Note: the PDK is modified. The flow below ran on ASAP7 with modified .lib files, in which the cells' delays, pin capacitances and power were randomly rescaled. The results are therefore not those of the original ASAP7. The other PDK files (.lef, .gds, wire RC) are unchanged.

==> config.mk <==
export PLATFORM = asap7
export DESIGN_NAME = dmem_store_unit_flat
export DESIGN_NICKNAME = d
export VERILOG_FILES = /design/src/rtl/dmem_pkg.sv /design/src/rtl/dmem_store_unit_if.sv /design/src/rtl/store_merge.sv /design/src/rtl/dmem_store_unit.sv /design/src/flat_wrapper.sv
export SDC_FILE = /design/constraint.sdc
export NUM_CORES = 1
export LEC_CHECK = 0
export BUFFER_PORTS_ARGS = -buffer_cell BUFx2_ASAP7_75t_R
export CAP_MARGIN = 30
export CELL_PAD_IN_SITES_DETAIL_PLACEMENT = 1
export CELL_PAD_IN_SITES_GLOBAL_PLACEMENT = 1
export CORE_MARGIN = 2.5
export CORE_UTILIZATION = 25
export CORNER = TC
export DETAILED_ROUTE_END_ITERATION = 8
export HOLD_SLACK_MARGIN = 10.0
export PLACE_DENSITY_LB_ADDON = 0.15
export SLEW_MARGIN = 40
export SYNTH_ARGS = -nofsm -noshare
export SYNTH_HDL_FRONTEND = slang
export SYNTH_SLANG_ARGS = --single-unit
export TC_NLDM_LIB_FILES = /design/modified/asap7sc7p5t_AO_RVT_TT_nldm_211120.lib /design/modified/asap7sc7p5t_INVBUF_RVT_TT_nldm_220122.lib /design/modified/asap7sc7p5t_OA_RVT_TT_nldm_211120.lib /design/modified/asap7sc7p5t_SIMPLE_RVT_TT_nldm_211120.lib /design/modified/asap7sc7p5t_SEQ_RVT_TT_nldm_220123.lib
export TNS_END_PERCENT = 5
==> constraint.sdc <==
# times in ps, capacitances in fF
create_clock -name clk -period 963 [get_ports clk]
set_clock_uncertainty 10 [all_clocks]
set_input_delay 144.45 -clock clk [delete_from_list [all_inputs] [get_ports clk]]
set_output_delay 144.45 -clock clk [all_outputs]
set_load 0.5 [all_outputs]
==> src/rtl/dmem_pkg.sv <==
// dmem_pkg
// Shared definitions for the data-memory store unit:
//   size_e     - store size, same encoding as the control unit's tam field
//   state_e    - store FSM states
//   BYTE_LANES - byte lanes in one memory word
//   align_off / is_misaligned - offset helpers used by the FSM and merge logic
package dmem_pkg;

    localparam int BYTE_LANES = 8;

    typedef enum logic [1:0] {
        SZ_D = 2'b00,
        SZ_W = 2'b01,
        SZ_H = 2'b10,
        SZ_B = 2'b11
    } size_e;

    typedef enum logic [2:0] {
        IDLE,
        RD,
        MRG,
        WR,
        DONE
    } state_e;

    // Force the byte offset down to the natural alignment of the access size.
    function automatic logic [2:0] align_off(input size_e sz, input logic [2:0] off);
        logic [2:0] r;
        case (sz)
            SZ_W:    r = {off[2], 2'b00};
            SZ_H:    r = {off[2:1], 1'b0};
            SZ_B:    r = off;
            default: r = 3'd0;
        endcase
        return r;
    endfunction

    function automatic logic is_misaligned(input size_e sz, input logic [2:0] off);
        logic r;
        case (sz)
            SZ_D:    r = (off != 3'd0);
            SZ_W:    r = (off[1:0] != 2'd0);
            SZ_H:    r = off[0];
            default: r = 1'b0;
        endcase
        return r;
    endfunction

endpackage

==> src/rtl/dmem_store_unit_if.sv <==
// dmem_store_unit_if
// Request and memory-side signals of the store unit.
//   req/tam/addr/wdata   - store command from the control unit / datapath
//   busy/done            - status back to the control unit
//   misalign             - trap pulse, present only with STORE_MISALIGN_TRAP_EN
//   mem_addr/mem_rd/mem_rdata/mem_wr/mem_wdata - word-organised data memory
// Modports: slave = the store unit, master = requester plus memory.
interface dmem_store_unit_if #(
    parameter int ADDR_W = 64
);
    logic              req;
    logic [1:0]        tam;
    logic [ADDR_W-1:0] addr;
    logic [63:0]       wdata;
    logic              busy;
    logic              done;
`ifdef STORE_MISALIGN_TRAP_EN
    logic              misalign;
`endif
    logic [ADDR_W-4:0] mem_addr;
    logic              mem_rd;
    logic [63:0]       mem_rdata;
    logic              mem_wr;
    logic [63:0]       mem_wdata;

    modport slave (
        input  req, tam, addr, wdata, mem_rdata,
        output busy, done, mem_addr, mem_rd, mem_wr, mem_wdata
`ifdef STORE_MISALIGN_TRAP_EN
        , output misalign
`endif
    );

    modport master (
        output req, tam, addr, wdata, mem_rdata,
        input  busy, done, mem_addr, mem_rd, mem_wr, mem_wdata
`ifdef STORE_MISALIGN_TRAP_EN
        , input misalign
`endif
    );

endinterface

==> src/rtl/store_merge.sv <==
// store_merge
// Combinational byte-lane merge for sub-word stores.
//   old_word - word read back from memory
//   wdata    - store data, low bytes used
//   size     - store size (size_e)
//   offset   - byte offset within the word, aligned here to the size
//   merged   - old_word with the selected lanes replaced (lane 0 = bits [7:0])
module store_merge
    import dmem_pkg::*;
(
    input  logic [63:0] old_word,
    input  logic [63:0] wdata,
    input  size_e       size,
    input  logic [2:0]  offset,
    output logic [63:0] merged
);

    logic [2:0] aoff;
    logic [3:0] nbytes;
    logic [2:0] j;

    always_comb begin
        aoff   = align_off(size, offset);
        nbytes = 4'd8;
        case (size)
            SZ_W:    nbytes = 4'd4;
            SZ_H:    nbytes = 4'd2;
            SZ_B:    nbytes = 4'd1;
            default: nbytes = 4'd8;
        endcase
        merged = old_word;
        j      = 3'd0;
        for (int i = 0; i < BYTE_LANES; i++) begin
            // Modulo-8 distance from the first replaced lane; lanes below aoff
            // wrap to >= 8-aoff, which is never < nbytes for aligned offsets.
            j = 3'(i) - aoff;
            if ({1'b0, j} < nbytes)
                merged[8*i +: 8] = wdata[8*j +: 8];
        end
    end

endmodule

==> src/rtl/dmem_store_unit.sv <==
// dmem_store_unit
// Store responder between the multicycle control unit and the data memory.
// sd writes the word directly; sw/sh/sb read the word, merge the new lanes
// and write it back (RD -> MRG -> WR -> DONE).
// Ports:
//   clk   - rising-edge clock
//   reset - asynchronous, active-high
//   bus   - dmem_store_unit_if.slave (request, status and memory signals)
// Optional feature: define STORE_MISALIGN_TRAP_EN to drop misaligned
// requests with a one-cycle misalign/done pulse instead of force-aligning.
module dmem_store_unit
    import dmem_pkg::*;
#(
    parameter int ADDR_W = 64
) (
    input logic               clk,
    input logic               reset,
    dmem_store_unit_if.slave  bus
);

    state_e            state_q, state_d;
    logic [ADDR_W-1:0] addr_q, addr_d;
    size_e             tam_q, tam_d;
    logic [63:0]       wdata_q, wdata_d;
    logic [63:0]       wword_q, wword_d;
    logic [63:0]       merged;
`ifdef STORE_MISALIGN_TRAP_EN
    logic              misalign_q, misalign_d;
`endif

    store_merge u_merge (
        .old_word (bus.mem_rdata),
        .wdata    (wdata_q),
        .size     (tam_q),
        .offset   (addr_q[2:0]),
        .merged   (merged)
    );

    always_comb begin
        state_d = state_q;
        addr_d  = addr_q;
        tam_d   = tam_q;
        wdata_d = wdata_q;
        wword_d = wword_q;
`ifdef STORE_MISALIGN_TRAP_EN
        misalign_d = misalign_q;
`endif
        case (state_q)
            IDLE: begin
                if (bus.req) begin
                    addr_d  = bus.addr;
                    tam_d   = size_e'(bus.tam);
                    wdata_d = bus.wdata;
`ifdef STORE_MISALIGN_TRAP_EN
                    misalign_d = is_misaligned(size_e'(bus.tam), bus.addr[2:0]);
                    if (misalign_d) begin
                        state_d = DONE;
                    end else
`endif
                    if (size_e'(bus.tam) == SZ_D) begin
                        wword_d = bus.wdata;
                        state_d = WR;
                    end else begin
                        state_d = RD;
                    end
                end
            end
            RD:   state_d = MRG;
            MRG: begin
                // Read data is valid this cycle only; capture the merge now.
                wword_d = merged;
                state_d = WR;
            end
            WR:   state_d = DONE;
            DONE: state_d = IDLE;
            default: state_d = IDLE;
        endcase
    end

    always_ff @(posedge clk or posedge reset) begin
        if (reset) begin
            state_q <= IDLE;
            addr_q  <= '0;
            tam_q   <= SZ_D;
            wdata_q <= '0;
            wword_q <= '0;
`ifdef STORE_MISALIGN_TRAP_EN
            misalign_q <= 1'b0;
`endif
        end else begin
            state_q <= state_d;
            addr_q  <= addr_d;
            tam_q   <= tam_d;
            wdata_q <= wdata_d;
            wword_q <= wword_d;
`ifdef STORE_MISALIGN_TRAP_EN
            misalign_q <= misalign_d;
`endif
        end
    end

    // Moore outputs: strobes come from state alone, so an asynchronous reset
    // removes them immediately.
    assign bus.busy      = (state_q != IDLE);
    assign bus.done      = (state_q == DONE);
    assign bus.mem_rd    = (state_q == RD);
    assign bus.mem_wr    = (state_q == WR);
    assign bus.mem_addr  = addr_q[ADDR_W-1:3];
    assign bus.mem_wdata = wword_q;
`ifdef STORE_MISALIGN_TRAP_EN
    assign bus.misalign  = (state_q == DONE) && misalign_q;
`endif

endmodule
==> src/flat_wrapper.sv <==
// flat-port wrapper written by rule: the top's interface ports become plain ports
module dmem_store_unit_flat import dmem_pkg::*;
#(
    parameter int ADDR_W = 64
)
  (clk, reset, bus_req, bus_tam, bus_addr, bus_wdata, bus_mem_rdata, bus_busy, bus_done, bus_mem_addr, bus_mem_rd, bus_mem_wr, bus_mem_wdata);
  dmem_store_unit_if #(.ADDR_W(ADDR_W)) bus_i ();
  input logic clk;
  input logic reset;
  input wire logic [$bits(bus_i.req)-1:0] bus_req;
  input wire logic [$bits(bus_i.tam)-1:0] bus_tam;
  input wire logic [$bits(bus_i.addr)-1:0] bus_addr;
  input wire logic [$bits(bus_i.wdata)-1:0] bus_wdata;
  input wire logic [$bits(bus_i.mem_rdata)-1:0] bus_mem_rdata;
  output wire logic [$bits(bus_i.busy)-1:0] bus_busy;
  output wire logic [$bits(bus_i.done)-1:0] bus_done;
  output wire logic [$bits(bus_i.mem_addr)-1:0] bus_mem_addr;
  output wire logic [$bits(bus_i.mem_rd)-1:0] bus_mem_rd;
  output wire logic [$bits(bus_i.mem_wr)-1:0] bus_mem_wr;
  output wire logic [$bits(bus_i.mem_wdata)-1:0] bus_mem_wdata;
  assign bus_i.req = bus_req;
  assign bus_i.tam = bus_tam;
  assign bus_i.addr = bus_addr;
  assign bus_i.wdata = bus_wdata;
  assign bus_i.mem_rdata = bus_mem_rdata;
  assign bus_busy = bus_i.busy;
  assign bus_done = bus_i.done;
  assign bus_mem_addr = bus_i.mem_addr;
  assign bus_mem_rd = bus_i.mem_rd;
  assign bus_mem_wr = bus_i.mem_wr;
  assign bus_mem_wdata = bus_i.mem_wdata;
  dmem_store_unit #(.ADDR_W(ADDR_W)) u_core (.clk(clk), .reset(reset), .bus(bus_i));
endmodule
==> asap7_excerpts/config.mk <==
# Excerpt of asap7/config.mk
# The design's config.mk overrides what is set with ?=.
export DONT_USE_CELLS          = *x1p*_ASAP7* *xp*_ASAP7*
export DONT_USE_CELLS          += SDF* ICG*
export IO_PLACER_H             ?= M4
export IO_PLACER_V             ?= M5
export MIN_ROUTING_LAYER       ?= M2
export MIN_CLK_ROUTING_LAYER   ?= M4
export MAX_ROUTING_LAYER       ?= M7
==> asap7_excerpts/tech.lef <==
# Excerpt of asap7/lef/asap7_tech_1x_201209.lef
LAYER M1
  TYPE ROUTING ;
  DIRECTION VERTICAL ;
  PITCH 0.036 ;
  WIDTH 0.018 ;
END M1
LAYER M2
  TYPE ROUTING ;
  DIRECTION HORIZONTAL ;
  WIDTH 0.018 ;
  PITCH 0.045 0.036 ;
END M2
LAYER M3
  TYPE ROUTING ;
  DIRECTION VERTICAL ;
  PITCH 0.036 ;
  WIDTH 0.018 ;
END M3
LAYER M4
  TYPE ROUTING ;
  DIRECTION HORIZONTAL ;
  PITCH 0.048 ;
  WIDTH 0.024 ;
END M4
LAYER M5
  TYPE ROUTING ;
  DIRECTION VERTICAL ;
  PITCH 0.048 ;
  WIDTH 0.024 ;
END M5
LAYER M6
  TYPE ROUTING ;
  DIRECTION HORIZONTAL ;
  PITCH 0.064 ;
  WIDTH 0.032 ;
END M6
LAYER M7
  TYPE ROUTING ;
  DIRECTION VERTICAL ;
  PITCH 0.064 ;
  WIDTH 0.032 ;
  TYPE ROUTING ;
  DIRECTION VERTICAL ;
END M7
# Excerpt of asap7/lef/asap7sc7p5t_28_R_1x_220121a.lef
SITE asap7sc7p5t
  CLASS CORE ;
  SIZE 0.054 BY 0.270 ;
END asap7sc7p5t
==> asap7_excerpts/setRC.tcl <==
# Excerpt of asap7/setRC.tcl
# Resistance in kohm and capacitance in fF, per um of wire. Final timing uses extracted values instead.
set_layer_rc -layer M2 -resistance 4.62311E-02 -capacitance 1.84542E-01
set_layer_rc -layer M3 -resistance 3.63251E-02 -capacitance 1.53955E-01
set_layer_rc -layer M4 -resistance 2.03083E-02 -capacitance 1.89434E-01
set_layer_rc -layer M5 -resistance 1.93005E-02 -capacitance 1.71593E-01
set_layer_rc -layer M6 -resistance 1.18619E-02 -capacitance 1.76146E-01
set_layer_rc -layer M7 -resistance 1.25311E-02 -capacitance 1.47030E-01
set_wire_rc -signal -resistance 3.23151E-02 -capacitance 1.73323E-01
set_wire_rc -clock -resistance 5.13971E-02 -capacitance 1.44549E-01
==> asap7_excerpts/modified/cells.lib <==
/* modified .lib: these are not the original PDK's values */
/* An excerpt, not the whole library; the values are the modified ones that the flow read. Cells:
   for some kinds of gate, the type with the most instances after synthesis (run 1). Some cells of
   the worst setup path after layout (run 1) are included. Delay tables are given for some arcs of
   that path, cut to the rows and columns near its slews and loads. Of an arc's conditions, only
   those that set its delay on the path are kept. Further tables are examples, with their first few
   index points only. All files have the units and conditions of the first. Other cells, attributes
   and tables are omitted. */
/* /design/modified/asap7sc7p5t_AO_RVT_TT_nldm_211120.lib (modified) */
library (asap7sc7p5t_AO_RVT_TT_nldm_211120) {
  delay_model : table_lookup;
  capacitive_load_unit (1,ff);
  leakage_power_unit : "1pW";
  time_unit : "1ps";
  voltage_unit : "1V";
  nom_voltage : 0.7;
  lu_table_template (delay_template_7x7_x1) {
    variable_1 : input_net_transition;
    variable_2 : total_output_net_capacitance;
  }
  cell (AO21x1_ASAP7_75t_R) {
    area : 0.08748;
    leakage_power () {
      value : 122.546;
    }
    pin (Y) {
      direction : output;
      function : "(A1 * A2) + (B)";
      timing () {
        related_pin : "A1";
        timing_sense : positive_unate;
        timing_type : combinational;
        cell_rise (delay_template_7x7_x1) {
          index_1 ("5, 10, 20");
          index_2 ("0.72, 1.44, 2.88");
          values ( \
            "12.7897, 15.2999, 19.8614", \
            "13.6395, 16.1486, 20.7058", \
            "15.2005, 17.7123, 22.2788" \
          );
        }
      }
    }
    pin (A1) {
      direction : input;
      capacitance : 0.589387;
    }
    pin (A2) {
      direction : input;
      capacitance : 0.604221;
    }
    pin (B) {
      direction : input;
      capacitance : 0.604981;
    }
  }
}
/* /design/modified/asap7sc7p5t_INVBUF_RVT_TT_nldm_220122.lib (modified) */
library (asap7sc7p5t_INVBUF_RVT_TT_nldm_211120) {
  lu_table_template (delay_template_7x7_x1) {
    variable_1 : input_net_transition;
    variable_2 : total_output_net_capacitance;
  }
  cell (BUFx2_ASAP7_75t_R) {
    area : 0.0729;
    leakage_power () {
      value : 190.996;
    }
    pin (Y) {
      direction : output;
      function : "A";
    }
    pin (A) {
      direction : input;
      capacitance : 0.544965;
    }
  }
  cell (BUFx3_ASAP7_75t_R) {
    area : 0.08748;
    pin (Y) {
      direction : output;
      function : "A";
      timing () {
        related_pin : "A";
        timing_sense : positive_unate;
        timing_type : combinational;
        cell_rise (delay_template_7x7_x1) {
          index_1 ("80, 160, 320");
          index_2 ("2.88, 5.76, 11.52");
          values ( \
            "44.0726, 49.4476, 59.3284", \
            "56.0286, 61.7052, 71.6084", \
            "71.2375, 77.5981, 87.8046" \
          );
        }
      }
    }
    pin (A) {
      direction : input;
      capacitance : 0.642182;
    }
  }
  cell (INVx1_ASAP7_75t_R) {
    area : 0.04374;
    leakage_power () {
      value : 60.879;
    }
    pin (Y) {
      direction : output;
      function : "!A";
      timing () {
        related_pin : "A";
        timing_sense : negative_unate;
        timing_type : combinational;
        cell_rise (delay_template_7x7_x1) {
          index_1 ("5, 10");
          index_2 ("0.72, 1.44");
          values ( \
            "6.21643, 8.85712", \
            "7.82942, 10.4543" \
          );
        }
      }
    }
    pin (A) {
      direction : input;
      capacitance : 0.77491;
    }
  }
}
/* /design/modified/asap7sc7p5t_OA_RVT_TT_nldm_211120.lib (modified) */
library (asap7sc7p5t_OA_RVT_TT_nldm_211120) {
  lu_table_template (delay_template_7x7_x1) {
    variable_1 : input_net_transition;
    variable_2 : total_output_net_capacitance;
  }
  power_lut_template (power_template_7x7_x1) {
    variable_1 : input_transition_time;
    variable_2 : total_output_net_capacitance;
  }
  cell (OA21x2_ASAP7_75t_R) {
    area : 0.10206;
    leakage_power () {
      value : 174.266;
    }
    pin (Y) {
      direction : output;
      function : "(A1 * B) + (A2 * B)";
      timing () {
        related_pin : "B";
        timing_sense : positive_unate;
        timing_type : combinational;
        when : "(A1 * !A2)";
        cell_rise (delay_template_7x7_x1) {
          index_1 ("5, 10, 20, 40");
          index_2 ("1.44, 2.88, 5.76");
          values ( \
            "25.2796, 29.5458, 36.9457", \
            "26.6146, 30.8787, 38.2946", \
            "29.2696, 33.5269, 40.9293", \
            "33.9824, 38.2915, 45.7588" \
          );
        }
      }
      internal_power () {
        related_pin : "B";
        when : "(!A1 * A2)";
        rise_power (power_template_7x7_x1) {
          index_1 ("5, 10, 20");
          index_2 ("1.44, 2.88");
          values ( \
            "0.133873, 0.140342", \
            "0.131019, 0.137293", \
            "0.127794, 0.130698" \
          );
        }
      }
    }
    pin (A1) {
      direction : input;
      capacitance : 0.599059;
    }
    pin (A2) {
      direction : input;
      capacitance : 0.631682;
    }
    pin (B) {
      direction : input;
      capacitance : 0.618466;
    }
  }
}
/* /design/modified/asap7sc7p5t_SIMPLE_RVT_TT_nldm_211120.lib (modified) */
library (asap7sc7p5t_SIMPLE_RVT_TT_nldm_211120) {
  lu_table_template (delay_template_7x7_x1) {
    variable_1 : input_net_transition;
    variable_2 : total_output_net_capacitance;
  }
  power_lut_template (power_template_7x7_x1) {
    variable_1 : input_transition_time;
    variable_2 : total_output_net_capacitance;
  }
  cell (AND2x2_ASAP7_75t_R) {
    area : 0.08748;
    leakage_power () {
      value : 251.64;
    }
    pin (Y) {
      direction : output;
      function : "(A * B)";
    }
    pin (A) {
      direction : input;
      capacitance : 0.531659;
    }
    pin (B) {
      direction : input;
      capacitance : 0.578954;
    }
  }
  cell (AND3x1_ASAP7_75t_R) {
    area : 0.08748;
    pin (Y) {
      direction : output;
      function : "(A * B * C)";
      timing () {
        related_pin : "C";
        timing_sense : positive_unate;
        timing_type : combinational;
        cell_fall (delay_template_7x7_x1) {
          index_1 ("40, 80, 160");
          index_2 ("2.88, 5.76");
          values ( \
            "26.0569, 33.3812", \
            "32.0115, 39.3574", \
            "40.1841, 47.621" \
          );
        }
      }
    }
    pin (A) {
      direction : input;
      capacitance : 0.648731;
    }
    pin (B) {
      direction : input;
      capacitance : 0.608317;
    }
    pin (C) {
      direction : input;
      capacitance : 0.607519;
    }
  }
  cell (NAND2x1_ASAP7_75t_R) {
    area : 0.08748;
    leakage_power () {
      value : 72.9884;
    }
    pin (Y) {
      direction : output;
      function : "(!A) + (!B)";
      timing () {
        related_pin : "B";
        timing_sense : negative_unate;
        timing_type : combinational;
        cell_rise (delay_template_7x7_x1) {
          index_1 ("10, 20, 40");
          index_2 ("5.76, 11.52");
          values ( \
            "34.2633, 59.7987", \
            "38.2484, 63.9372", \
            "46.8341, 72.354" \
          );
        }
      }
      internal_power () {
        related_pin : "B";
        rise_power (power_template_7x7_x1) {
          index_1 ("5, 10, 20");
          index_2 ("0.72, 1.44, 2.88");
          values ( \
            "0.172567, 0.179431, 0.184991", \
            "0.165778, 0.171156, 0.177377", \
            "0.159062, 0.163154, 0.169353" \
          );
        }
      }
    }
    pin (A) {
      direction : input;
      capacitance : 1.17832;
    }
    pin (B) {
      direction : input;
      capacitance : 1.17849;
    }
  }
  cell (NOR2x1_ASAP7_75t_R) {
    area : 0.08748;
    leakage_power () {
      value : 99.296;
    }
    pin (Y) {
      direction : output;
      function : "(!A * !B)";
      timing () {
        related_pin : "A";
        timing_sense : negative_unate;
        timing_type : combinational;
        cell_rise (delay_template_7x7_x1) {
          index_1 ("5, 10, 20");
          index_2 ("0.72, 1.44, 2.88");
          values ( \
            "7.12204, 9.27502, 13.5164", \
            "8.27587, 10.4459, 14.7093", \
            "10.1078, 12.5224, 16.8088" \
          );
        }
      }
    }
    pin (A) {
      direction : input;
      capacitance : 1.26171;
    }
    pin (B) {
      direction : input;
      capacitance : 1.28165;
    }
  }
  cell (OR2x2_ASAP7_75t_R) {
    area : 0.08748;
    leakage_power () {
      value : 199.747;
    }
    pin (Y) {
      direction : output;
      function : "(A) + (B)";
      timing () {
        related_pin : "B";
        timing_sense : positive_unate;
        timing_type : combinational;
        cell_rise (delay_template_7x7_x1) {
          index_1 ("160, 320");
          index_2 ("1.44, 2.88");
          values ( \
            "49.2021, 53.2692", \
            "63.7254, 68.4379" \
          );
        }
      }
    }
    pin (A) {
      direction : input;
      capacitance : 0.679001;
    }
    pin (B) {
      direction : input;
      capacitance : 0.697824;
    }
  }
  cell (TIEHIx1_ASAP7_75t_R) {
    area : 0.04374;
    leakage_power () {
      value : 0.806686;
    }
    pin (H) {
      direction : output;
      function : "1";
    }
  }
  cell (XNOR2x2_ASAP7_75t_R) {
    area : 0.16038;
    leakage_power () {
      value : 390.286;
    }
    pin (Y) {
      direction : output;
      function : "(A * B) + (!A * !B)";
      timing () {
        related_pin : "A";
        timing_sense : positive_unate;
        timing_type : combinational;
        when : "B";
        cell_rise (delay_template_7x7_x1) {
          index_1 ("5, 10");
          index_2 ("1.44, 2.88");
          values ( \
            "28.8239, 33.6883", \
            "30.3436, 35.2075" \
          );
        }
      }
    }
    pin (A) {
      direction : input;
      capacitance : 1.30336;
    }
    pin (B) {
      direction : input;
      capacitance : 1.26007;
    }
  }
}
/* /design/modified/asap7sc7p5t_SEQ_RVT_TT_nldm_220123.lib (modified) */
library (asap7sc7p5t_SEQ_RVT_TT_nldm_220123) {
  lu_table_template (delay_template_7x7) {
    variable_1 : input_net_transition;
    variable_2 : total_output_net_capacitance;
  }
  power_lut_template (passive_power_template_7x1) {
    variable_1 : input_transition_time;
  }
  cell (DFFASRHQNx1_ASAP7_75t_R) {
    area : 0.37908;
    leakage_power () {
      value : 236.615;
    }
    pin (QN) {
      direction : output;
      function : "IQN";
      timing () {
        related_pin : "CLK";
        timing_sense : non_unate;
        timing_type : rising_edge;
        cell_fall (delay_template_7x7) {
          index_1 ("20, 40, 80");
          index_2 ("5.76, 11.52");
          values ( \
            "72.0197, 90.1816", \
            "76.7839, 94.9586", \
            "83.6925, 101.87" \
          );
        }
      }
    }
    pin (CLK) {
      direction : input;
      capacitance : 0.573995;
      internal_power () {
        when : "(!D * !RESETN * !SETN * !QN)";
        rise_power (passive_power_template_7x1) {
          index_1 ("5, 10, 20");
          values ( \
            "0.170889, 0.169029, 0.165906" \
          );
        }
      }
    }
    pin (D) {
      direction : input;
      capacitance : 0.696482;
    }
    pin (RESETN) {
      direction : input;
      capacitance : 0.91734;
    }
    pin (SETN) {
      direction : input;
      capacitance : 1.33852;
    }
    ff (IQN,IQNN) {
      clear : "!SETN";
      clocked_on : "CLK";
      next_state : "!D";
      preset : "!RESETN";
    }
  }
}
The following results are with the modified .lib, not the original.
=== Yosys cells after proc, flatten, opt, wreduce, memory -nomap -nowiden ===
Cells that the tools add are included.

* ROM bits: 0
* Memory bits (writable): 0
* Latch bits: 0
* Output and inout bits: 129
* Input bits: 197
* Memories kept: 0
* Bits in registers: 197

* Magnitude comparators: 8
* Reduce and logical (&&, ||, !) cells: 6
* Multiply operators: 0
* Eq/ne operators: 9
* Bitwise operators: 0
* Div/mod/pow operators: 0
* Mux-type cells: 16
* Shift operators: 8
* Add/subtract/negate cells: 8

{| class="wikitable"
|+ Operators by type and width
! kind !! count
|-
| $shiftx 64x7->8 || 8
|-
| $mux 64 || 2
|-
| $pmux 64 s2 || 1
|-
| $mux 8 || 8
|-
| $lt 3x4->1 || 8
|-
| $pmux 3 s4 || 1
|-
| $pmux 4 s3 || 1
|-
| $sub 3x3->3 const A || 4
|-
| $pmux 3 s3 || 1
|-
| $eq 3x2->1 const B || 2
|-
| $sub 1x3->3 const A || 2
|-
| $sub 2x3->3 const A || 2
|-
| $eq 2x2->1 const B || 2
|-
| $eq 3x1->1 const B || 1
|-
| $eq 3x3->1 const B || 1
|-
| $logic_not 3->1 || 1
|-
| $mux 3 || 1
|-
| $reduce_and 3->1 || 1
|-
| $reduce_bool 3->1 || 1
|-
| $eq 2x1->1 const B || 1
|-
| $logic_not 2->1 || 1
|-
| $mux 2 || 1
|-
| $ne 2x1->1 const B || 1
|-
| $ne 2x2->1 const B || 1
|-
| other kinds (2) || 2
|}

=== Longest topological paths before layout ===
Gate-level depths: netlist (run 1).

* Depth in word-level cells: 6
* Mapped depth: 9
* Depth with buffers taken out: 6

=== By module ===
A second synthesis (run 1) with hierarchy kept.

* Cells, all modules: 1,598
* Area, all modules: 197.749 µm²

{| class="wikitable"
|+ By module, submodules not included
! module !! times used !! seq. area each (µm²) !! area each (µm²) !! cells each
|-
| dmem_store_unit || 1 || 74.679 || 153.280 || 1,139
|-
| store_merge || 1 || 0.000 || 44.469 || 459
|}

=== Least setup slack after synthesis (run 1) ===
Ideal clock, no wire load.

* Path kind: input -> register
* From: input port bus_req
* To: register u_core.wword_q[10] (netlist: u_core.bus.mem_wdata[10])
* Data required time: 946.1 ps
* Cell stages on the path: 7
* Buffers on the path: 3
* Setup time: 6.9 ps
* Slack: 568.3 ps
* Data arrival time: 377.8 ps
* Path through: BUFx2 -> NAND2x1 -> AO21x1 -> BUFx2 -> BUFx2 -> NAND2x1 -> OA211x2

* Longest elaborated chain between the ends: 2

{| class="wikitable"
|+ RTL lines
! item !! RTL line !! source
|-
| start: declaration || flat_wrapper.sv:10 || <nowiki>input wire logic [$bits(bus_i.req)-1:0] bus_req;</nowiki>
|-
| $ne 2x2->1 (no source line) || n/a ||
|-
| $reduce_and 3->1 (no source line) || n/a ||
|-
| end signal: assignment || dmem_store_unit.sv:95 || <nowiki>wword_q <= wword_d;</nowiki>
|-
| end: declaration || dmem_store_unit.sv:25 || <nowiki>logic [63:0] wword_q, wword_d;</nowiki>
|}

No other way between the ends.
A chain may end at the register's enable or synchronous reset.

=== Final worst setup path (run 1) ===
* From: register u_core.state_q[1]
* To: register u_core.addr_q[29]

* Longest elaborated chain between the ends: 2

{| class="wikitable"
|+ RTL lines
! item !! RTL line !! source
|-
| start: declaration || dmem_store_unit.sv:21 || <nowiki>state_e state_q, state_d;</nowiki>
|-
| start signal: assignment || dmem_store_unit.sv:91 || <nowiki>state_q <= state_d;</nowiki>
|-
| $logic_not 3->1 || dmem_store_unit.sv:48 || <nowiki>case (state_q)</nowiki>
|-
| $reduce_and 2->1 (no source line) || n/a ||
|-
| end signal: assignment || dmem_store_unit.sv:92 || <nowiki>addr_q <= addr_d;</nowiki>
|-
| end: declaration || dmem_store_unit.sv:22 || <nowiki>logic [ADDR_W-1:0] addr_q, addr_d;</nowiki>
|}

No other way between the ends.

=== Use of the excerpt's cells after synthesis (run 1) ===
{| class="wikitable"
|+ Cells by type
! library cell !! count !! area (µm²)
|-
| DFFASRHQNx1 || 197 || 74.679
|-
| OA21x2 || 180 || 18.371
|-
| INVx1 || 149 || 6.517
|-
| BUFx2 || 135 || 9.842
|-
| NAND2x1 || 123 || 10.760
|-
| AO21x1 || 117 || 10.235
|-
| OR2x2 || 103 || 9.010
|-
| AND2x2 || 75 || 6.561
|-
| NOR2x1 || 53 || 4.636
|-
| AND3x1 || 28 || 2.449
|-
| BUFx3 || 17 || 1.487
|-
| XNOR2x2 || 1 || 0.160
|-
| TIEHIx1 || 1 || 0.044
|-
| types not in the excerpt (17) || 217 || 27.644
|-
| all cells || 1,396 || 182.396
|}

=== Slew, load and delay along the final worst setup path (run 1) ===
Extracted parasitics: loads include the wires, and delays are computed at the effective capacitance, not at the whole load.

* Path kind: register -> register
* Clock arrival at the launching flip-flop: 108.9 ps

{| class="wikitable"
|+ Arcs
! library cell !! pins !! edge in and out !! wire delay to the input (ps) !! input slew (ps) !! output load (fF) !! cell delay (ps) !! output arrival (ps)
|-
| DFFASRHQNx1 || CLK -> QN || rise -> fall || 0.0 || 23.0 || 7.30 || 77.1 || 186.0
|-
| AND3x1 || C -> Y || fall -> fall || 1.0 || 58.3 || 3.50 || 30.2 || 217.1
|-
| NAND2x1 || B -> Y || fall -> rise || 0.4 || 21.9 || 7.37 || 45.6 || 263.2
|-
| BUFx3 || A -> Y || rise -> rise || 1.3 || 84.1 || 6.90 || 51.7 || 316.1
|-
| BUFx24 || A -> Y || rise -> rise || 1.0 || 33.5 || 43.40 || 41.5 || 358.6
|-
| BUFx24 || A -> Y || rise -> rise || 1.6 || 37.3 || 58.80 || 49.9 || 410.1
|-
| BUFx24 || A -> Y || rise -> rise || 18.4 || 75.1 || 67.98 || 56.5 || 485.0
|-
| OR2x2 || B -> Y || rise -> rise || 55.5 || 178.7 || 0.80 || 49.1 || 589.5
|-
| OA21x2 || B -> Y || rise -> rise || 0.1 || 14.8 || 0.88 || 26.2 || 615.8
|}

* Data arrival time: 615.9 ps
* Data required time: 1,039.1 ps
* Slack: 423.2 ps

The following results are with the modified .lib, not the original.
==> results.txt, run 1 <==
The library cell used most frequently in the layout, excluding fill and tap cells, is BUFx2. In this run, synthesis produced a sequential element count of 197. The fmax came out at 1850 MHz. The maximum vdd drop is 0.00268 V. The net count of the finished layout is 2010. In this run the cell area of the synthesized design comes to 182 µm². The total DRC errors in the routed layout came out at 0. The number of setup buffers added after CTS came out at 0.

The clock slew at the register clock pins of the worst setup and hold paths came out at 23 ps. The floorplan die width came out at 32.0 µm. The endpoint class of the critical path is a flip-flop. The count of cells resized by post-cts repair came out at 0.

In this run the standard cell core region covers 720 µm². The max-slew violation count is 0. The minimum clock period after layout came out at 540 ps. Counting cells, the worst reg-to-reg path comes to 8.

The share of flip-flops with an asynchronous set or reset came out at 100%. The setup TNS is 0 ps. The via count came out at 14700.

The M3 usage came out at 14.0%. At the worst endpoint, the required time is 1039 ps. The count of mapped cells out of synthesis is 1396. The fraction of synthesized cell area taken by the top area cell type came out at 40.9%. The number of iterations in the first detailed-routing pass is 6. The post-place instance area came out at 214 µm². The die height is 32.0 µm. The post-synthesis sequential area ratio is 40.9%.

The worst setup path is launched from a flip-flop. After clock tree synthesis, the flow added hold-fix buffers numbering 0. The residual overflow from global routing is 0. The area growth from synthesis to layout is 23.7%. In this run the remaining antenna-violating nets after routing total 0. The min-delay analysis places its worst path in the category input port to async pin.

Pin placement for this block handled 326 I/O pins. The worst reg2reg path endpoint is u_core.addr_q[29]. Summed over all instances, the cell type with the most area after synthesis is DFFASRHQNx1. The diode insertion count for antenna repair came out at 0. The layer flagged by global routing as most heavily used is M2.

For this design the static power due to leakage is 190 nW. Setup repair after global routing left no endpoint under its margin. The M2 track demand over resource is 17.4%. In this run the worst path has a maximum fanout of 65. The post-route worst setup slack is 423 ps. The largest individual stage delay along the critical path comes from the cell DFFASRHQNx1.

The total number of H-tree levels came out at 4. For this design the ratio of total power to cell area is 8380 nW/µm². The count of input and output buffers is 325.

The setup slack of the most critical reg-to-reg path came out at 423 ps. The number of violations reported at the end of detailed-routing iteration 0 is 380. The CTS buffer count is 17.

The number of buffer and inverter stages on the critical path came out at 4. The worst slew margin relative to its limit is 42.9%. The largest delay contributor family on the critical path is buffers and inverters. The total design power is 1.89 mW. Summing all non-filler instances in the final layout gives an area of 226 µm². The tree built by TritonCTS fans out to 197 sinks. The maximum root-to-sink buffer count is 2. Max-cap violations in this run came to 0. The final weighted congestion in routability-driven placement is 0.554. The all-layer global routing usage came out at 7.79%.

The HPWL after detailed placement came out at 5.38 mm. Entering global routing, the biggest net connects 165 pins. The global-route wire length before repair came out at 9.52 mm. The routed wire length is 6.83 mm.

The ratio of final minimum period to clock period is 56.1%. Counting the fill cells in the layout gives 4126. At the later pin of the worst-skew pair, clock insertion delay measures 121 ps. The arrival time at the worst endpoint came out at 616 ps. TritonCTS built the clock tree. The routed wire length per instance came out at 3.29 µm. The area of the die is 1020 µm². Setup violations remaining at the end of the flow were counted as 0. The cell count after placement came out at 2033.

The number of placement rows came out at 99. The proportion of layout cells with a drive suffix above 1 came out at 46.7%. The distinct cell type count of the synthesized netlist came out at 30. For this run, the slowest stage of the critical path takes 77 ps. The M4 demand-to-capacity share in global routing is 3.52%. The startpoint identified for the worst register-to-register timing path is u_core.state_q[1]. The flow ran to the end, and the final reports show no timing, DRC or antenna violations. The post-placement setup slack is 443 ps. Leaving out fill and tap cells, the most frequent cells in the layout are BUFx2, DFFASRHQNx1, TIEHIx1.

The via count of the first global-routing pass is 13600. The routed via count divided by cell count came out at 7.09. The final cell count without fillers came out at 2074.

In the synthesized netlist the dominant register cell turns out to be DFFASRHQNx1. For the pin with the worst max-slew slack, the measured transition is 183 ps. The total count of hold-check failures in the final report is 0. The clock root buffer is BUFx8. The number of warnings printed during yosys synthesis is 1. By instance count, the cell type seen most on the critical path is BUFx24. By area the synthesized netlist is led by DFFASRHQNx1, OA21x2, NAND2x1. Traced cell by cell, the critical path runs through AND3x1, NAND2x1, BUFx3, BUFx24, BUFx24, BUFx24, OR2x2, OA21x2.

The setup path with the least slack is of type flip-flop to flip-flop. The initial standard-cell utilization of the core came out at 25.3%. Averaged over all synthesized cells, the footprint is 0.131 µm².
==> worst max-delay path by stage <==
stage | start | to | cells after the start
final | u_core.state_q[1] | u_core.addr_q[29] | 8
after global routing | u_core.state_q[1] | u_core.addr_q[29] | 8
after CTS | u_core.tam_q[1] | u_core.bus.mem_wdata[57] | 7
after detailed placement | bus_req | u_core.wdata_q[51] | 5
after global placement | bus_req | u_core.addr_q[29] | 5
after floorplan | reset | u_core.addr_q[0] | 1
==> registers in the layout (all words and copies together), names as in the netlist <==
register / cells
u_core.state_q: 3
u_core.addr_q: 64
u_core.tam_q: 2
u_core.wdata_q: 64
u_core.bus.mem_wdata: 64
==> cell families after synthesis <==
kind of cell | count (synthesis) | synth area share, %
compound gates | 447 | 27.2
other cells | 1 | 0.0240
xor+xnor | 1 | 0.0879
flops | 197 | 40.9
simple gates | 440 | 21.3
buf+inv | 310 | 10.4
==> report_power, final <==
group	internal (mW)	leakage (nW)	switching, mW
clock network	0.126	14.5	0.137
registers	0.277	29.9	0.104
logic	0.543	146	0.705
==> worst register-to-register path: stages, from the launching register on <==
cell,delay (ps)
DFFASRHQNx1,77
AND3x1,31
NAND2x1,46
BUFx3,53
BUFx24,43
BUFx24,51
BUFx24,75
OR2x2,105
OA21x2,26
==> per-layer routing <==
metal / share of wire, % / wire, µm
M7: 0 / 0
M6: 0 / 0
M5: 6.8 / 465
M4: 8.7 / 591
M3: 43 / 2960
M2: 41 / 2810
==> through the flow <==
step	util (%)	hold WS, ps
2_1_floorplan	-	49.0
3_3_place_gp	29.3	52.4
3_5_place_dp	29.8	52.2
4_1_cts	30.9	44.2
5_1_grt	31.3	31.4
6_report	31.3	38.3
==> cell usage after synthesis, types with 16 or more instances <==
| library cell | number |
|---|---|
| INVx1 | 149 |
| OA21x2 | 180 |
| NOR2x1 | 53 |
| DFFASRHQNx1 | 197 |
| AO21x1 | 117 |
| BUFx3 | 17 |
| OR2x2 | 103 |
| AND3x1 | 28 |
| OR3x1 | 51 |
| OA211x2 | 58 |
| OAI21x1 | 18 |
| AOI21x1 | 16 |
| NAND2x1 | 123 |
| BUFx2 | 135 |
| AND2x2 | 75 |
==> final cells by class <==
type                    count  area, µm²  area share [%]
well taps                 248       7.23            3.20
flip-flops and latches    197       74.7            33.1
tie cells                 197       8.62            3.82
clock inverters            14       3.09            1.37
multi-input cells         888       88.6            39.3
clock buffers              18       5.45            2.42
repair buffers            363       31.4            13.9
inverters                 149       6.56            2.91
No activity file was read; power rests on OpenSTA's default activity.
==> run 2, diff against run 1 <==
==> constraint.sdc (replaced) <==
# times in ps, capacitances in fF
create_clock -name clk -period 507 [get_ports clk]
set_clock_uncertainty 10 [all_clocks]
set_input_delay 76.05 -clock clk [delete_from_list [all_inputs] [get_ports clk]]
set_output_delay 76.05 -clock clk [all_outputs]
set_load 0.5 [all_outputs]
The following results are with the modified .lib, not the original.
==> run 2 against run 1 <==
  * Via count up 7.2%
  * Critical path depth down 2
  * Clock-buffer cell count down 1
  * Register-to-register slack worse by 370 ps
  * Power up 91%
  * Routed wire length up 1.8%
  * First-iteration DRC count down 5.5%
==> results.txt, run 2 (same netlist as run 1, synthesis figures left out) <==
Run status: completed (unchanged). The routed wire length came out at 6.95 mm (was 6.83 mm). The final design utilization came out at 33.5% (was 31.3%). The number of primary I/O pins is 326 (unchanged). The total internal power came to 1.81 mW (was 946 µW). The maximum root-to-sink buffer count is 2 (unchanged).

The fmax came out at 2210 MHz (was 1850 MHz). The via count of the first global-routing pass is 14800 (was 13600). The total DRC errors in the routed layout came out at 0 (unchanged).

The final weighted congestion in routability-driven placement is 0.577 (was 0.554). The clock root buffer is BUFx8 (unchanged). The worst hold slack across all endpoints came out at 17.3 ps (was 38.3 ps). The clock latency reported for the late side of the worst-skew pair is 118 ps (was 121 ps).

The number of setup buffers added after CTS came to 0 (unchanged). The number of violations reported at the end of detailed-routing iteration 0 is 359 (was 380). The CTS buffer count came out at 17 (unchanged).

Leading cell types in the layout, fill and taps excluded: BUFx2, DFFASRHQNx1, TIEHIx1 (unchanged). The count of input and output buffers is 325 (unchanged). The leakage component of the power came out at 209 nW (was 190 nW).

RSZ-0062 raised after global routing: false (unchanged). The via count is 15800 (was 14700). The maximum vdd drop came to 0.00478 V (was 0.00268 V). The number of max-capacitance violations reported came to 0 (unchanged). The transition at the pin with the smallest max-transition slack came out at 179 ps (was 183 ps). The CTS tree is done (unchanged).

The number of placement rows is 99 (unchanged). The total of endpoints with negative setup slack in the final report came out at 0 (unchanged). The cell count after placement came to 2035 (was 2033). The setup TNS came out at 0 ps (unchanged). The number of iterations in the first detailed-routing pass came out at 4 (was 6). The pin count of the biggest net entering global routing came out at 84 (was 165). The ratio of final minimum period to clock period is 89.4% (was 56.1%).

The residual overflow from global routing came out at 0 (unchanged). The minimum clock period after layout came out at 453 ps (was 540 ps). The core area came out at 720 µm² (unchanged). The synthesis-to-layout area growth came out at 32.4% (was 23.7%).

The sequential share of power is 20.2% (was 20.1%). The fraction of power spent switching nets came out at 50.0% (about the same). The number of clock sinks came out at 197 (unchanged). The global-route wire length before repair came to 9.89 mm (was 9.52 mm). The HPWL after detailed placement came out at 5.38 mm (about the same). The clock slew at the register clock pins of the worst setup and hold paths came out at 22 ps (was 23 ps). The floorplan die width is 32.0 µm (unchanged). The post-route antenna net violation count came out at 0 (unchanged). The share of power burned in the clock network is 13.5% (was 13.9%). The total count of hold-check failures in the final report was 0 (unchanged). The final cell count without fillers is 2331 (was 2074).

The routed wire length per instance is 2.98 µm (was 3.29 µm). The maximum net fanout on the critical path was 24 (was 65). The initial standard-cell utilization of the core came out at 25.3% (unchanged). The die height was 32.0 µm (unchanged). The all-layer global routing usage came out at 7.95% (was 7.79%). The endpoint class of the critical path is a flip-flop (unchanged). The routed via count divided by cell count came out at 6.76 (was 7.09).

The total design power is 3.61 mW (was 1.89 mW). The max-slew violation count came to 0 (unchanged). The total area of multi-input combinational cells is 88.6 µm² (unchanged). The number of fill cells in the layout is 4377 (was 4126). The area of the die came to 1020 µm² (unchanged). The required time of the worst setup path is 585 ps (was 1039 ps). Critical path cell sequence: BUFx6f, AO21x1, OAI21x1, BUFx3, OA211x2, NOR2x1 (was AND3x1, NAND2x1, BUFx3, BUFx24, BUFx24, BUFx24, OR2x2, OA21x2). The maximum single-stage delay on the critical path came out at 99 ps (was 77 ps). The total number of H-tree levels is 4 (unchanged).

The final net count came to 2268 (was 2010). The type of element launching the critical path is a flip-flop (unchanged). The register cell area after layout is 74.7 µm² (unchanged). The combinational fraction of design power is 66.2% (was 66.0%).

The power density over the cells is 15000 nW/µm² (was 8380 nW/µm²). The proportion of layout cells with a drive suffix above 1 came out at 53.2% (was 46.7%). The most common library cell in the layout ignoring fill and taps was BUFx2 (unchanged). The worst slew margin relative to its limit came out at 43.9% (was 42.9%). The arrival time at the worst endpoint came to 531 ps (was 616 ps).

The net switching power was 1.81 mW (was 945 µW). The path type of the worst min-delay path is input port to flip-flop (was input port to async pin). The diode insertion count for antenna repair came to 0 (unchanged). The critical path's slowest cell is DFFASRHQNx1 (unchanged). The start-to-end type of the worst setup path was flip-flop to flip-flop (unchanged).
## run 2: metal layers
metal | routed length, µm | part of all wire, % | global-route usage, %
M4 | 587 | 8.4 | 3.34
M7 | 0 | 0 | 0
M6 | 0 | 0 | 0
M2 | 2890 | 42 | 18.0
M5 | 348 | 5.0 | 2.73
M3 | 3130 | 45 | 14.9
## run 2: repair_timing
item | 4_1_cts | 5_1_grt
hold buffers | 254 | 9
gates resized for setup | 0 | 0
hold endpoints to repair | 234 | 9
## run 2: final cells by class
| type | instances | share of cell area [%] |
|---|---|---|
| Inverter | 149 | 2.73 |
| Tie cell | 197 | 3.57 |
| Multi-Input combinational cell | 888 | 36.7 |
| Tap cell | 248 | 2.99 |
| Timing Repair Buffer | 621 | 20.0 |
| Clock buffer | 17 | 2.20 |
| Clock inverter | 14 | 0.917 |
| Sequential cell | 197 | 30.9 |
## run 2: power groups by stage
stage	registers [mW]	clock network (mW)	logic [mW]
floorplan	0.673	0	1.93
finish	0.730	0.490	2.39
CTS	0.731	0.501	2.41
detailed placement	0.737	0	2.34
global route	0.746	0.514	2.53
global placement	0.738	0	2.32
## run 2: critical path: cells and delay by family (launching register included)
kind,cells,cell delay [ps]
flip-flops,1,99
buffers and inverters,2,123
AND/OR/NAND/NOR,1,11
AO/OA/AOI/OAI,3,182
## run 2: path summary, 6_finish.rpt
path / cells after the start / to / from / slack (ps)
setup / recovery: 6 / u_core.bus.mem_wdata[3] / u_core.tam_q[1] / 54
hold / removal: 3 / u_core.tam_q[0] / bus_tam[0] / 17
setup reg to reg: 6 / u_core.bus.mem_wdata[3] / u_core.tam_q[1] / 54
hold reg to reg: 2 / u_core.bus.mem_wdata[24] / u_core.bus.mem_wdata[24] / 51
max in group asynchronous: 6 / u_core.bus.mem_wdata[21] / reset / 263
min in group asynchronous: 4 / u_core.bus.mem_wdata[49] / reset / 18
## run 2: through the flow
stage	setup WS, ps	area (µm²)
final	54.0	242
after global routing	46.9	242
after CTS	58.2	240
after detailed placement	64.0	214
after global placement	70.7	213
after floorplan	123	191
==> run 3, diff against run 2 <==
--- a/config.mk
+++ b/config.mk
@@ -10,8 +10,9 @@
 export CELL_PAD_IN_SITES_DETAIL_PLACEMENT = 1
 export CELL_PAD_IN_SITES_GLOBAL_PLACEMENT = 1
 export CORE_MARGIN = 2.5
-export CORE_UTILIZATION = 25
+export CORE_UTILIZATION = 44
 export CORNER = TC
+export CTS_BUF_LIST = BUFx4_ASAP7_75t_R BUFx8_ASAP7_75t_R
 export DETAILED_ROUTE_END_ITERATION = 8
 export HOLD_SLACK_MARGIN = 10.0
 export PLACE_DENSITY_LB_ADDON = 0.15
The following results are with the modified .lib, not the original.
==> run 3 against run 2 <==
  * Sequential power rose by 1%
  * Critical path depth did not move
  * Sequential share of layout area fell by 0.63 points
  * Non-clock buffer count rose by 149
  * Register-to-register slack improved by 9 ps
  * Routed wire length fell by 1.9%
  * Fmax rose by 2.1%
  * Largest power group unchanged
==> results.txt, run 3 (same netlist as run 1, synthesis figures left out) <==
Run status: completed (unchanged). The routed wire length per instance came out at 2.87 µm (was 2.98 µm). The fmax was 2250 MHz (was 2210 MHz). The total design power came out at 3.50 mW (was 3.61 mW). The area of the die came to 643 µm² (was 1020 µm²). The count of cells resized by post-cts repair came out at 0 (unchanged).

The all-layer global routing usage came out at 12.1% (was 7.95%). The diode insertion count for antenna repair is 0 (unchanged). The die height was 25.4 µm (was 32.0 µm).

The destination of the worst hold path is u_core.wdata_q[41] (was u_core.tam_q[0]). The floorplan die width is 25.4 µm (was 32.0 µm). RSZ-0062 raised after global routing: false (unchanged). The routed wire length came out at 6.82 mm (was 6.95 mm). The routed via count divided by cell count came out at 7.10 (was 6.76). The arrival time at the worst endpoint was 549 ps (was 531 ps). The count of input and output buffers came to 325 (unchanged).

The maximum root-to-sink buffer count came out at 2 (unchanged). The synthesis-to-layout area growth came out at 35.2% (was 32.4%). The post-route antenna net violation count came out at 0 (unchanged). The depth of the worst register-to-register path is 6 (unchanged).

The proportion of layout cells with a drive suffix above 1 came out at 56.4% (was 53.2%). The endpoint class of the critical path is a flip-flop (unchanged). The most common library cell in the layout ignoring fill and taps was BUFx2 (unchanged).

The number of placement rows came out at 74 (was 99). The maximum single-stage delay on the critical path came out at 111 ps (was 99 ps). The origin of the critical flop-to-flop path is u_core.tam_q[1] (unchanged). The hold path startpoint was bus_wdata[41] (was bus_tam[0]). The number of iterations in the first detailed-routing pass is 4 (unchanged).

The maximum vdd drop is 0.00489 V (was 0.00478 V). The final weighted congestion in routability-driven placement came out at 0.578 (was 0.577). The clock latency reported for the late side of the worst-skew pair was 123 ps (was 118 ps). The final cell count without fillers is 2380 (was 2331). The via count of the first global-routing pass is 15600 (was 14800). The residual overflow from global routing was 0 (unchanged). The number of violations reported at the end of detailed-routing iteration 0 is 410 (was 359). The total of endpoints with negative setup slack in the final report is 0 (unchanged). The total number of H-tree levels came out at 4 (unchanged). The ratio of final minimum period to clock period came out at 87.5% (was 89.4%). The clock root buffer was BUFx4 (was BUFx8). The setup slack of the most critical reg-to-reg path is 63 ps (was 54 ps). The total DRC errors in the routed layout came out at 0 (unchanged). The number of max-capacitance violations reported is 0 (unchanged). The total count of hold-check failures in the final report is 0 (unchanged). The count of hold-fix buffers inserted at cts came out at 350 (was 254).

The maximum net fanout on the critical path came out at 18 (was 24). The core area came out at 406 µm² (was 720 µm²). The CTS tree was done (unchanged).

The power density over the cells is 14200 nW/µm² (was 15000 nW/µm²). The worst slew margin relative to its limit is 43.3% (was 43.9%). The number of primary I/O pins is 326 (unchanged).

The final design utilization is 60.8% (was 33.5%). The number of clock sinks was 197 (unchanged). The initial standard-cell utilization of the core came out at 45.0% (was 25.3%). The HPWL after detailed placement came out at 4.71 mm (was 5.38 mm). The CTS buffer count is 17 (unchanged). The minimum clock period after layout came out at 444 ps (was 453 ps). The number of setup buffers added after CTS came out at 0 (unchanged). The via count came out at 16900 (was 15800). Counting stages on the worst path, the most repeated cell is OA211x2.

The path type of the worst min-delay path is input port to flip-flop (unchanged). The worst hold slack across all endpoints came out at 22.8 ps (was 17.3 ps). The required time of the worst setup path is 612 ps (was 585 ps).

The number of cells traversed by the worst hold path is 4 (was 3). The start-to-end type of the worst setup path is flip-flop to flip-flop (unchanged). The type of element launching the critical path is a flip-flop (unchanged).

Critical path cell sequence: OR2x2, NAND2x1, OA31x2, OA211x2, OA21x2, OA211x2 (was BUFx6f, AO21x1, OAI21x1, BUFx3, OA211x2, NOR2x1). The final net count is 2417 (was 2268). Leading cell types in the layout, fill and taps excluded: BUFx2, DFFASRHQNx1, TIEHIx1 (unchanged).

The setup TNS came to 0 ps (unchanged). The global-route wire length before repair came to 9.62 mm (was 9.89 mm). The worst reg2reg path endpoint is u_core.bus.mem_wdata[8] (was u_core.bus.mem_wdata[3]).

The critical path's slowest cell is DFFASRHQNx1 (unchanged). The cell count after placement came out at 1937 (was 2035). The transition at the pin with the smallest max-transition slack came out at 182 ps (was 179 ps).

The max-slew violation count is 0 (unchanged). The clock slew at the register clock pins of the worst setup and hold paths is 29 ps (was 22 ps). The pin count of the biggest net entering global routing came out at 183 (was 84). The leakage component of the power is 218 nW (was 209 nW).
## run 3: cell types whose count changed in the layout (fill, tap and decap cells not counted), sizes merged
cell,previous run,this run
BUF,638,788
CKINVDC,3,0
INV,160,162
## run 3: area by class of cell
| cell class | count | area (µm²) |
|---|---|---|
| clock inverters | 13 | 1.02 |
| multi-input cells | 888 | 88.6 |
| tie cells | 197 | 8.62 |
| inverters | 149 | 6.59 |
| flip-flops and latches | 197 | 74.7 |
| repair buffers | 770 | 59.6 |
| clock buffers | 18 | 3.08 |
| well taps | 148 | 4.32 |
| fillers | 3254 | 159 |
## run 3: critical path, delay by kind of cell, from the launching register on
family	cells	cell delay, ps
and+or+nand+nor	2	95
DFF	1	111
AOI/OAI and AO/OA	4	221
## run 3: per-layer routing
layer	track usage, %	vias to the layer above	part of all wire [%]	wire [µm]
M1	-	6035	-	-
M6	0	0	0	0
M3	23.6	1286	47	3230
M5	4.03	0	4.8	327
M7	0	-	0	0
M2	26.0	9372	34	2350
M4	5.92	211	13	919
## run 3: worst max-delay path by stage
stage / cells past startpoint / end / start / slack, ps
CTS: 6 / u_core.bus.mem_wdata[8] / u_core.tam_q[1] / 63
global route: 6 / u_core.bus.mem_wdata[8] / u_core.tam_q[1] / 56
global placement: 6 / u_core.bus.mem_wdata[8] / u_core.tam_q[1] / 71
floorplan: 1 / u_core.addr_q[0] / reset / 123
finish: 6 / u_core.bus.mem_wdata[8] / u_core.tam_q[1] / 63
detailed placement: 6 / u_core.bus.mem_wdata[8] / u_core.tam_q[1] / 68
## run 3: power breakdown
group	internal (mW)	switching (mW)	total, mW	leakage [nW]
registers	0.525	0.212	0.737	29.9
clock network	0.122	0.199	0.322	7.19
logic	1.09	1.35	2.44	181
## run 3: stage by stage
step / cell area (µm²) / setup WS [ps]
6_report: 247 / 63.2
5_1_grt: 247 / 55.8
4_1_cts: 241 / 63.0
3_5_place_dp: 212 / 68.2
3_3_place_gp: 210 / 70.6
2_1_floorplan: 191 / 123
